===== src/rtl/serial_sub_pkg.sv =====
// Shared types and defaults for the bit-serial subtractor.
package serial_sub_pkg;
  localparam int DEFAULT_WIDTH = 8;

  typedef enum logic [1:0] {
    IDLE  = 2'd0,
    SHIFT = 2'd1,
    DONE  = 2'd2
  } state_t;
endpackage


===== src/rtl/full_sub.sv =====
// One-bit full subtractor (a - b - bin) built from two half-subtractor cells.
module full_sub (
  input  logic a,
  input  logic b,
  input  logic bin,
  output logic d,
  output logic bo
);
  logic d1, bo1, bo2;

  half_sub u_hs0 (.a(a),  .b(b),   .d(d1), .bo(bo1));
  half_sub u_hs1 (.a(d1), .b(bin), .d(d),  .bo(bo2));

  assign bo = bo1 | bo2;
endmodule

module half_sub (
  input  logic a,
  input  logic b,
  output logic d,
  output logic bo
);
  assign d  = a ^ b;
  assign bo = ~a & b;
endmodule


===== src/rtl/serial_sub.sv =====
// Bit-serial WIDTH-bit subtractor D = A - B, LSB first, one bit per clock.
module serial_sub
  import serial_sub_pkg::*;
#(
  parameter int WIDTH = DEFAULT_WIDTH
) (
  input  logic             clk,
  input  logic             rst_n,
  input  logic             start,
  input  logic [WIDTH-1:0] A,
  input  logic [WIDTH-1:0] B,
  output logic             busy,
  output logic             done,
  output logic [WIDTH-1:0] D,
  output logic             Bout
);
  localparam int CW = $clog2(WIDTH + 1);

  state_t           state, state_nxt;
  logic [WIDTH-1:0] a_sr, b_sr, r_sr, r_nxt;
  logic [CW-1:0]    cnt;
  logic             br, d_bit, bo_bit;
  logic             accept, last;

  full_sub u_fs (
    .a  (a_sr[0]),
    .b  (b_sr[0]),
    .bin(br),
    .d  (d_bit),
    .bo (bo_bit)
  );

  assign accept = start && (state == IDLE || state == DONE);
  assign last   = (state == SHIFT) && (cnt == CW'(WIDTH - 1));
  // Shifting through a concatenation keeps WIDTH=1 legal and reads every bit.
  assign r_nxt  = WIDTH'({d_bit, r_sr} >> 1);
  assign busy   = (state == SHIFT);
  assign done   = (state == DONE);

  always_comb begin
    state_nxt = state;
    case (state)
      IDLE:    if (start) state_nxt = SHIFT;
      SHIFT:   if (last) state_nxt = DONE;
      DONE:    state_nxt = start ? SHIFT : IDLE;
      default: state_nxt = IDLE;
    endcase
  end

  always_ff @(posedge clk) begin
    if (!rst_n) begin
      state <= IDLE;
      a_sr  <= '0;
      b_sr  <= '0;
      r_sr  <= '0;
      cnt   <= '0;
      br    <= 1'b0;
      D     <= '0;
      Bout  <= 1'b0;
    end else begin
      state <= state_nxt;
      if (accept) begin
        a_sr <= A;
        b_sr <= B;
        r_sr <= '0;
        br   <= 1'b0;
        cnt  <= '0;
      end else if (state == SHIFT) begin
        a_sr <= a_sr >> 1;
        b_sr <= b_sr >> 1;
        r_sr <= r_nxt;
        br   <= bo_bit;
        cnt  <= cnt + CW'(1);
        // Outputs only move on the final bit so they hold through SHIFT.
        if (last) begin
          D    <= r_nxt;
          Bout <= bo_bit;
        end
      end
    end
  end
endmodule


===== config.mk =====
export PLATFORM = ihp-sg13g2
export DESIGN_NAME = serial_sub
export DESIGN_NICKNAME = d
export VERILOG_FILES = /design/src/rtl/serial_sub_pkg.sv /design/src/rtl/full_sub.sv /design/src/rtl/serial_sub.sv
export SDC_FILE = /design/constraint.sdc
export NUM_CORES = 1
export LEC_CHECK = 0
export BUFFER_PORTS_ARGS = -buffer_cell sg13g2_buf_2
export CAP_MARGIN = 30
export CORE_AREA = 24 24 102 105
export DETAILED_ROUTE_END_ITERATION = 8
export DIE_AREA = 0 0 126 129
export PLACE_DENSITY = 0.88
export SKIP_CTS_REPAIR_TIMING = 1
export SKIP_LAST_GASP = 1
export SYNTH_ARGS = -nofsm -noshare
export SYNTH_HDL_FRONTEND = slang
export SYNTH_SLANG_ARGS = --single-unit

===== constraint.sdc =====
create_clock -name clk -period 1.1 [get_ports clk]
set_input_delay 0.11 -clock clk [delete_from_list [all_inputs] [get_ports clk]]
set_output_delay 0.11 -clock clk [all_outputs]
set_load 0.02 [all_outputs]

==> results of run 1 <==
## synthesized netlist by cell type (all sizes together)
cell type / n
a21oi: 19
a22oi: 2
and3: 2
buf: 10
dfrbpq: 39
inv: 4
mux2: 7
nand2: 27
nand2b: 10
nand3: 3
nor2: 33
nor2b: 2
nor3: 14
o21ai: 12
or2: 1
tiehi: 1
xnor2: 3
xor2: 2
## flip-flops by register name, summed over array words and instances (netlist names)
signal and flops:
Bout 1, b_sr 8, a_sr 8, cnt 4, r_sr 7, br 1
state 2, D 8
## final timing paths
check	from	end	slack, ps	cells past startpoint
setup / recovery	state[1]	a_sr[4]	130	6
hold / removal	B[6]	b_sr[6]	80	3
setup reg to reg	state[1]	a_sr[4]	130	6
hold reg to reg	D[6]	D[6]	310	2
## layer usage
layer   global-route usage  up-vias
Metal1                   -      786
Metal2               0.134      573
Metal3              0.0700       24
Metal4                   0        0
Metal5                   0        -
## through the flow
step                      total power, mW  worst slack [ps]
after detailed placement             2.24               142
after floorplan                      2.17               171
after global placement               2.23               188
after CTS                            2.83              64.7
final                                2.82               127
after global routing                 2.92              41.4
## cell usage in the layout, fill, tap and decap left out
| master | count |
|---|---|
| or2_1 | 1 |
| buf_4 | 10 |
| buf_1 | 12 |
| nor2b_1 | 2 |
| inv_1 | 4 |
| nand2b_2 | 1 |
| nor2_1 | 33 |
| nand2b_1 | 9 |
| xnor2_1 | 3 |
| buf_2 | 31 |
| and3_1 | 2 |
| inv_2 | 1 |
| a22oi_1 | 2 |
| nand2_1 | 27 |
| nor3_2 | 1 |
| tiehi | 39 |
| mux2_1 | 7 |
| dfrbpq_1 | 39 |
| nand3_1 | 3 |
| a21oi_1 | 19 |
| o21ai_1 | 12 |
| nor3_1 | 13 |
| xor2_1 | 2 |
## kinds of logic after synthesis
| group | share of synthesized area |
|---|---|
| simple gates | 0.227 |
| flops | 0.582 |
| compound gates | 0.0923 |
| buf+inv | 0.0348 |
| mux | 0.0387 |
| xor+xnor | 0.0221 |
| other cells | 0.00221 |
## worst register-to-register path, stage by stage, from the launching register on
cell      delay, ps
dfrbpq_1        170
nand2b_2        130
inv_2            80
buf_2           150
mux2_1          190
nor2_1           80
nor3_1           50
## power breakdown
part	internal, mW	switching [mW]
sequential	1.99	0.0236
combinational	0.0851	0.124
clock	0.302	0.293
## layout make-up
class / instances / area [µm²]
repair buffers: 44 / 383
multi-input cells: 137 / 1250
clock buffers: 9 / 131
flip-flops and latches: 39 / 1910
tie cells: 39 / 283
clock inverters: 1 / 5.44
inverters: 4 / 23.6
fillers: 298 / 1890
==> results.toml, run 1 <==
[pwr]
leakagePower_nw = 135
peakVddDrop_mv = 7.03
powerDensity_nw_per_um2 = 707

[synthesis]
ys_types = 23
ys_seq_area_frac = 0.582
ys_ff_latch = 39
synth_top_area_frac = 0.582
synth_cells = 191
syn_area_per_cell_um2 = 17.2
syn_area_um2 = 3280
yosysTopAreaCell = "dfrbpq_1"
ys_top_cells_by_area = "dfrbpq_1 58%, nor2_1 7.3%, nand2_1 6.0%"
ys_warn_count = 1

[timing]
relSlewSlack = 0.889
period_share = 0.884
drv_fanout = 0
hold_ws_ps = 78.8
period_needed_ps = 973
rsz0062_at_grt = "no"
setup_tns_ps = 0
timing.fmax_mhz = 1030
tightestPinTransition_ps = 279
slew_violations = 0
finClkSkew_ps = 3.65
hold_violations = 0
setup_viol = 0

[grt]
grt_use_total = 0.0488
grt_pass1_wl_mm = 8.67
overflow = 0
grt_antenna_before_repair = 0
grt_max_degree = 9
grt_pass1_vias = 1424

[routing]
drt-total-wl_mm = 5.45
ant_nets = 0
post-route-drc-count = 0
drtIter0Drc = 65
metal4_length_um = 124
vias_per_cell = 5.07
dr_wl_metal3_mm = 2.17
top_layer = "Metal4"
first_pass_iters = 4
routed-via-count = 1383
wl_metal2_mm = 3.16
post_drt_wl_per_cell_um = 20.0

[floorplan]
dieArea_um2 = 16300
fp.dieW_um = 126
design.core.area_um2 = 5880
n_tap_cell = 0
start_util = 0.558
die_h_um = 129
ios = 30
std_cell_rows = 20

[clock_tree]
cts-root-buf = "buf_4"
clock_latency_ps = 220
clock_path_buffers = 2
clk_pin_slew_ps = 40
clock-sinks = 39
h-tree-depth = 3
cts_tree = "built"
cts_buffers = 9

[min_path]
min_path_type = "in -> reg"

[flow_run]
drv_cap = 0

[setup_path]
crit_chain = "nand2b_2, inv_2, buf_2, mux2_1, nor2_1, nor3_1"
arrival_ps = 1070
critical-path-top-delay-family = "simple AND/OR/NAND/NOR gates"
cp.required_ps = 1200
startpoint_type = "flop"
crit_type = "reg -> reg"
slowest_stage = "mux2_1"
worstPathMaxFanout = 7
critPathMaxStageDelay_ps = 190
cp_num_buf_inv = 2
end_kind = "flop"

[run_status]
status = "complete, no violations"

[placement]
place_inst = 263
hpwlAfterDp_mm = 4.27
io_buffers = 29
placed_area_um2 = 3850
gp_congestion = 0.484

[finish]
antenna_cells = 0
synthToLayoutAreaGrowth_pct = 21.5
fin_area_um2 = 3980
nets = 293
final_util = 0.678
post_route_cells_drive_above_1_share = 0.161
instances_no_fill = 273
(Power assumes the default switching activity.)
==> inputs of run 2 (changes only) <==
--- a/config.mk
+++ b/config.mk
@@ -7,10 +7,11 @@
 export LEC_CHECK = 0
 export BUFFER_PORTS_ARGS = -buffer_cell sg13g2_buf_2
 export CAP_MARGIN = 30
-export CORE_AREA = 24 24 102 105
+export CORE_AREA = 24 24 99 102
+export CTS_CLUSTER_DIAMETER = 100
 export DETAILED_ROUTE_END_ITERATION = 8
-export DIE_AREA = 0 0 126 129
-export PLACE_DENSITY = 0.88
+export DIE_AREA = 0 0 123 126
+export PLACE_DENSITY = 0.94
 export SKIP_CTS_REPAIR_TIMING = 1
 export SKIP_LAST_GASP = 1
 export SYNTH_ARGS = -nofsm -noshare
==> constraint.sdc (replaced) <==
create_clock -name clk -period 1.2 [get_ports clk]
set_input_delay 0.12 -clock clk [delete_from_list [all_inputs] [get_ports clk]]
set_output_delay 0.12 -clock clk [all_outputs]
set_load 0.02 [all_outputs]
==> run 2 against run 1 <==
Net effect:
- non-clock buffer count down 1
- combinational power is 12% lower
- final cell count down 0.37%
- critical path depth shrank 2
- cell area is 0.36% lower
- global-route usage hardly changed
- routed wire length fell by 4.6%
- count of clock-buffer cells in the layout unchanged
- critical path type is now reg -> out
- largest cell class unchanged
==> results.toml, run 2 (synthesis results as in run 1) <==
[setup_path]
critPathMaxStageDelay_ps = 220
startpoint_type = "flop"
cp.required_ps = 1080
worstPathMaxFanout = 8
arrival_ps = 970
crit_chain = "nand2b_2, inv_2, buf_1, buf_2"
slowest_stage = "dfrbpq_1"
end_kind = "primary output"
crit_type = "reg -> out"

[finish]
nets = 292
fin_area_um2 = 3970
final_cell_mix = "39 x dfrbpq_1, 39 x tiehi, 33 x nor2_1, 31 x buf_2, 27 x nand2_1"
synthToLayoutAreaGrowth_pct = 21.0
top_regs = "D x8, a_sr x8, b_sr x8"
final_util = 0.738
post_route_cells_drive_above_1_share = 0.158
antenna_cells = 0

[timing]
slew_violations = 0
setup_viol = 0
setup_tns_ps = 0
period_share = 0.906
fin_ws_ps = 113
hold_violations = 0
relSlewSlack = 0.903
timing.fmax_mhz = 920
tightestPinTransition_ps = 242
finClkSkew_ps = 5.08
period_needed_ps = 1090
drv_fanout = 0
rsz0062_at_grt = "no"

[grt]
grt_max_degree = 9
grt_use_total = 0.0487
grt_antenna_before_repair = 0
overflow = 0
grt_pass1_wl_mm = 8.40
grt_pass1_vias = 1410

[pwr]
clkPwrFrac = 0.212
peakVddDrop_mv = 4.91
seqPwrFrac = 0.717
power.switching_mw = 0.399
leakagePower_nw = 104
combPwrFrac = 0.072
finalPower_mw = 2.57
p_sw_frac = 0.155
powerDensity_nw_per_um2 = 648
p_int_mw = 2.18

[run_status]
status = "complete, no violations"

[placement]
gp_congestion = 0.479
hpwlAfterDp_mm = 4.13
placed_area_um2 = 3830
io_buffers = 29
place_ws_ps = 144

[clock_tree]
clk_pin_slew_ps = 40
clock_latency_ps = 220
clock_path_buffers = 2
h-tree-depth = 3
cts_buffers = 9
clock-sinks = 39
cts_tree = "built"
cts-root-buf = "buf_4"

[routing]
ant_nets = 0
drt-total-wl_mm = 5.20
first_pass_iters = 4
drtIter0Drc = 65
vias_per_cell = 5.05
routed-via-count = 1373
post-route-drc-count = 0
post_drt_wl_per_cell_um = 19.1

[floorplan]
die_h_um = 126
design.core.area_um2 = 5380
std_cell_rows = 19
n_tap_cell = 0
ios = 30
start_util = 0.610
fp.dieW_um = 123
dieArea_um2 = 15500

[flow_run]
drv_cap = 0

[min_path]
min_path_type = "in -> reg"
-- run 2: cell types whose count changed in the layout (fill, tap and decap cells not counted) --
cell,delta
buf_4,-1
-- run 2: path summary, 6_finish.rpt --
kind / from / to / slack [ps] / depth (start not counted)
max: state[0] / busy / 110 / 4
min: rst_n / Bout / 80 / 2
max reg2reg: cnt[0] / D[6] / 130 / 5
min reg2reg: r_sr[1] / D[0] / 300 / 2
-- run 2: layer usage --
layer,wire (µm),track usage,up-vias,share of wire
Metal2,3090,0.136,571,0.59
Metal1,-,-,787,-
Metal4,83,0,0,0.016
Metal3,2030,0.0679,15,0.39
Metal5,0,0,-,0
-- run 2: worst max-delay path: cells and delay by family, from the launching register on --
kind	cells	cell delay, ps
buf+inv	3	380
flops	1	220
simple gates	1	130
-- run 2: area by class of cell --
type / instances / area (µm²)
clock buffer: 9 / 131
tie: 39 / 283
clock inverter: 1 / 5.44
sequential: 39 / 1910
fill: 258 / 1410
inverter: 4 / 23.6
multi-input combinational: 137 / 1250
timing repair buffer: 43 / 368
-- run 2: power by group through the flow --
stage	logic (mW)	registers (mW)	clock network, mW
6_report	0.184	1.85	0.544
4_1_cts	0.181	1.84	0.562
5_1_grt	0.209	1.85	0.608
2_1_floorplan	0.129	1.86	0
3_3_place_gp	0.175	1.86	0
3_5_place_dp	0.180	1.87	0
-- run 2: stage by stage --
step           hold WS (ps)  cells
6_report               80.5    272
5_1_grt                70.6    272
4_1_cts                75.4    272
3_5_place_dp            297    262
3_3_place_gp            285    262
2_1_floorplan           223    229
==> inputs of run 3 (changes only) <==
--- a/config.mk
+++ b/config.mk
@@ -9,11 +9,14 @@
 export CAP_MARGIN = 30
 export CORE_AREA = 24 24 99 102
 export CTS_CLUSTER_DIAMETER = 100
+export CTS_CLUSTER_SIZE = 7
 export DETAILED_ROUTE_END_ITERATION = 8
 export DIE_AREA = 0 0 123 126
 export PLACE_DENSITY = 0.94
+export REMOVE_ABC_BUFFERS = 1
 export SKIP_CTS_REPAIR_TIMING = 1
 export SKIP_LAST_GASP = 1
 export SYNTH_ARGS = -nofsm -noshare
 export SYNTH_HDL_FRONTEND = slang
 export SYNTH_SLANG_ARGS = --single-unit
+export TNS_END_PERCENT = 30
==> run 3 against run 2 <==
Net effect:
- non-clock buffer count grew 1
- hold slack improved by 3.4 ps
- critical path depth increased by 2
- final cell count is 0.37% higher
- count of clock-buffer cells in the layout unchanged
- total power is 0.41% higher
- global-route usage rose by 0.28 points
- sequential power about the same
- first-iteration DRC count is 15% lower
- core utilization grew 0.24 points
- clock skew shrank 2.7 ps
- critical endpoint is now D[5]
==> results.toml, run 3 (synthesis results as in run 1) <==
[timing]
drv_fanout = 0
period_needed_ps = 1060
setup_tns_ps = 0
timing.fmax_mhz = 943
finClkSkew_ps = 2.35
relSlewSlack = 0.899
setup_viol = 0
fin_ws_ps = 140
tightestPinTransition_ps = 253
hold_violations = 0
period_share = 0.884
rsz0062_at_grt = "no"
slew_violations = 0

[setup_path]
cp_num_buf_inv = 2
crit_type = "reg -> reg"
critPathMaxStageDelay_ps = 210
critical-path-top-delay-family = "simple AND/OR/NAND/NOR gates"
slowest_stage = "dfrbpq_1"
worstPathMaxFanout = 8
startpoint_type = "flop"
arrival_ps = 1160
crit_chain = "nand3_1, nor3_2, buf_4, buf_1, nand2b_1, a21oi_1"
end_kind = "flop"
cp.required_ps = 1300

[clock_tree]
clk_pin_slew_ps = 40
cts-root-buf = "buf_4"
cts_tree = "built"
h-tree-depth = 3
cts_buffers = 9
clock_latency_ps = 220
clock_path_buffers = 2
clock-sinks = 39

[finish]
post_route_cells_drive_above_1_share = 0.158
final_cell_mix = "39 x dfrbpq_1, 39 x tiehi, 33 x nor2_1, 30 x buf_2, 27 x nand2_1"
synthToLayoutAreaGrowth_pct = 21.4
antenna_cells = 0
nets = 293
top_regs = "D x8, a_sr x8, b_sr x8"
n_fill_cell = 249

[floorplan]
fp.dieW_um = 123
start_util = 0.610
ios = 30
design.core.area_um2 = 5380
die_h_um = 126
std_cell_rows = 19
n_tap_cell = 0
dieArea_um2 = 15500

[grt]
grt_pass1_wl_mm = 8.88
overflow = 0
grt_use_total = 0.0515
grt_pass1_vias = 1490
grt_max_degree = 9
grt_antenna_before_repair = 0

[placement]
place_ws_ps = 152
io_buffers = 29
gp_congestion = 0.474
hpwlAfterDp_mm = 4.16

[min_path]
min_path_type = "in -> reg"

[pwr]
peakVddDrop_mv = 8.64
powerDensity_nw_per_um2 = 649
leakagePower_nw = 105

[flow_run]
drv_cap = 0

[routing]
routed-via-count = 1397
ant_nets = 0
drt-total-wl_mm = 5.34
drtIter0Drc = 55
vias_per_cell = 5.12
post-route-drc-count = 0
first_pass_iters = 4
post_drt_wl_per_cell_um = 19.5

[run_status]
status = "complete, no violations"
run 3: layout make-up:
| class | instances | area (µm²) | area share |
|---|---|---|---|
| Sequential cell | 39 | 1910 | 0.480 |
| Multi-Input combinational cell | 137 | 1250 | 0.313 |
| Timing Repair Buffer | 44 | 381 | 0.0957 |
| Tie cell | 39 | 283 | 0.0711 |
| Clock buffer | 9 | 131 | 0.0328 |
| Inverter | 4 | 23.6 | 0.00592 |
| Clock inverter | 1 | 5.44 | 0.00137 |
run 3: worst paths after layout:
kind                start  cells after the start  endpoint  slack, ps
hold / removal       A[2]                      3   a_sr[2]         80
setup reg to reg   cnt[1]                      6      D[5]        140
hold reg to reg   r_sr[3]                      2      D[2]        300
setup / recovery   cnt[1]                      6      D[5]        140
run 3: per-stage QoR:
step            util  hold WS [ps]  power, mW  area, µm²  cells
6_report       0.741          83.8       2.58       3980    273
5_1_grt        0.741          68.1       2.67       3980    273
4_1_cts        0.741          77.3       2.59       3980    273
3_5_place_dp   0.715           292       2.05       3850    263
3_3_place_gp   0.715           288       2.04       3850    263
2_1_floorplan      -           210       1.98       3470    219
run 3: where the power goes:
group	internal, mW	total [mW]	switching (mW)
combinational	0.0759	0.187	0.111
sequential	1.82	1.84	0.0215
clock	0.277	0.553	0.277
run 3: tightest hold or removal path: stages:
cell and delay (ps):
buf_2 60, nor2_1 60, nor3_1 40
run 3: metal layers:
metal   routed length, µm  vias to the layer above  GRT usage  share of wire
Metal2               3240                      595      0.145           0.61
Metal1                  -                      790          -              -
Metal5                  0                        -          0              0
Metal3               2030                       12     0.0706           0.38
Metal4                 68                        0          0          0.013
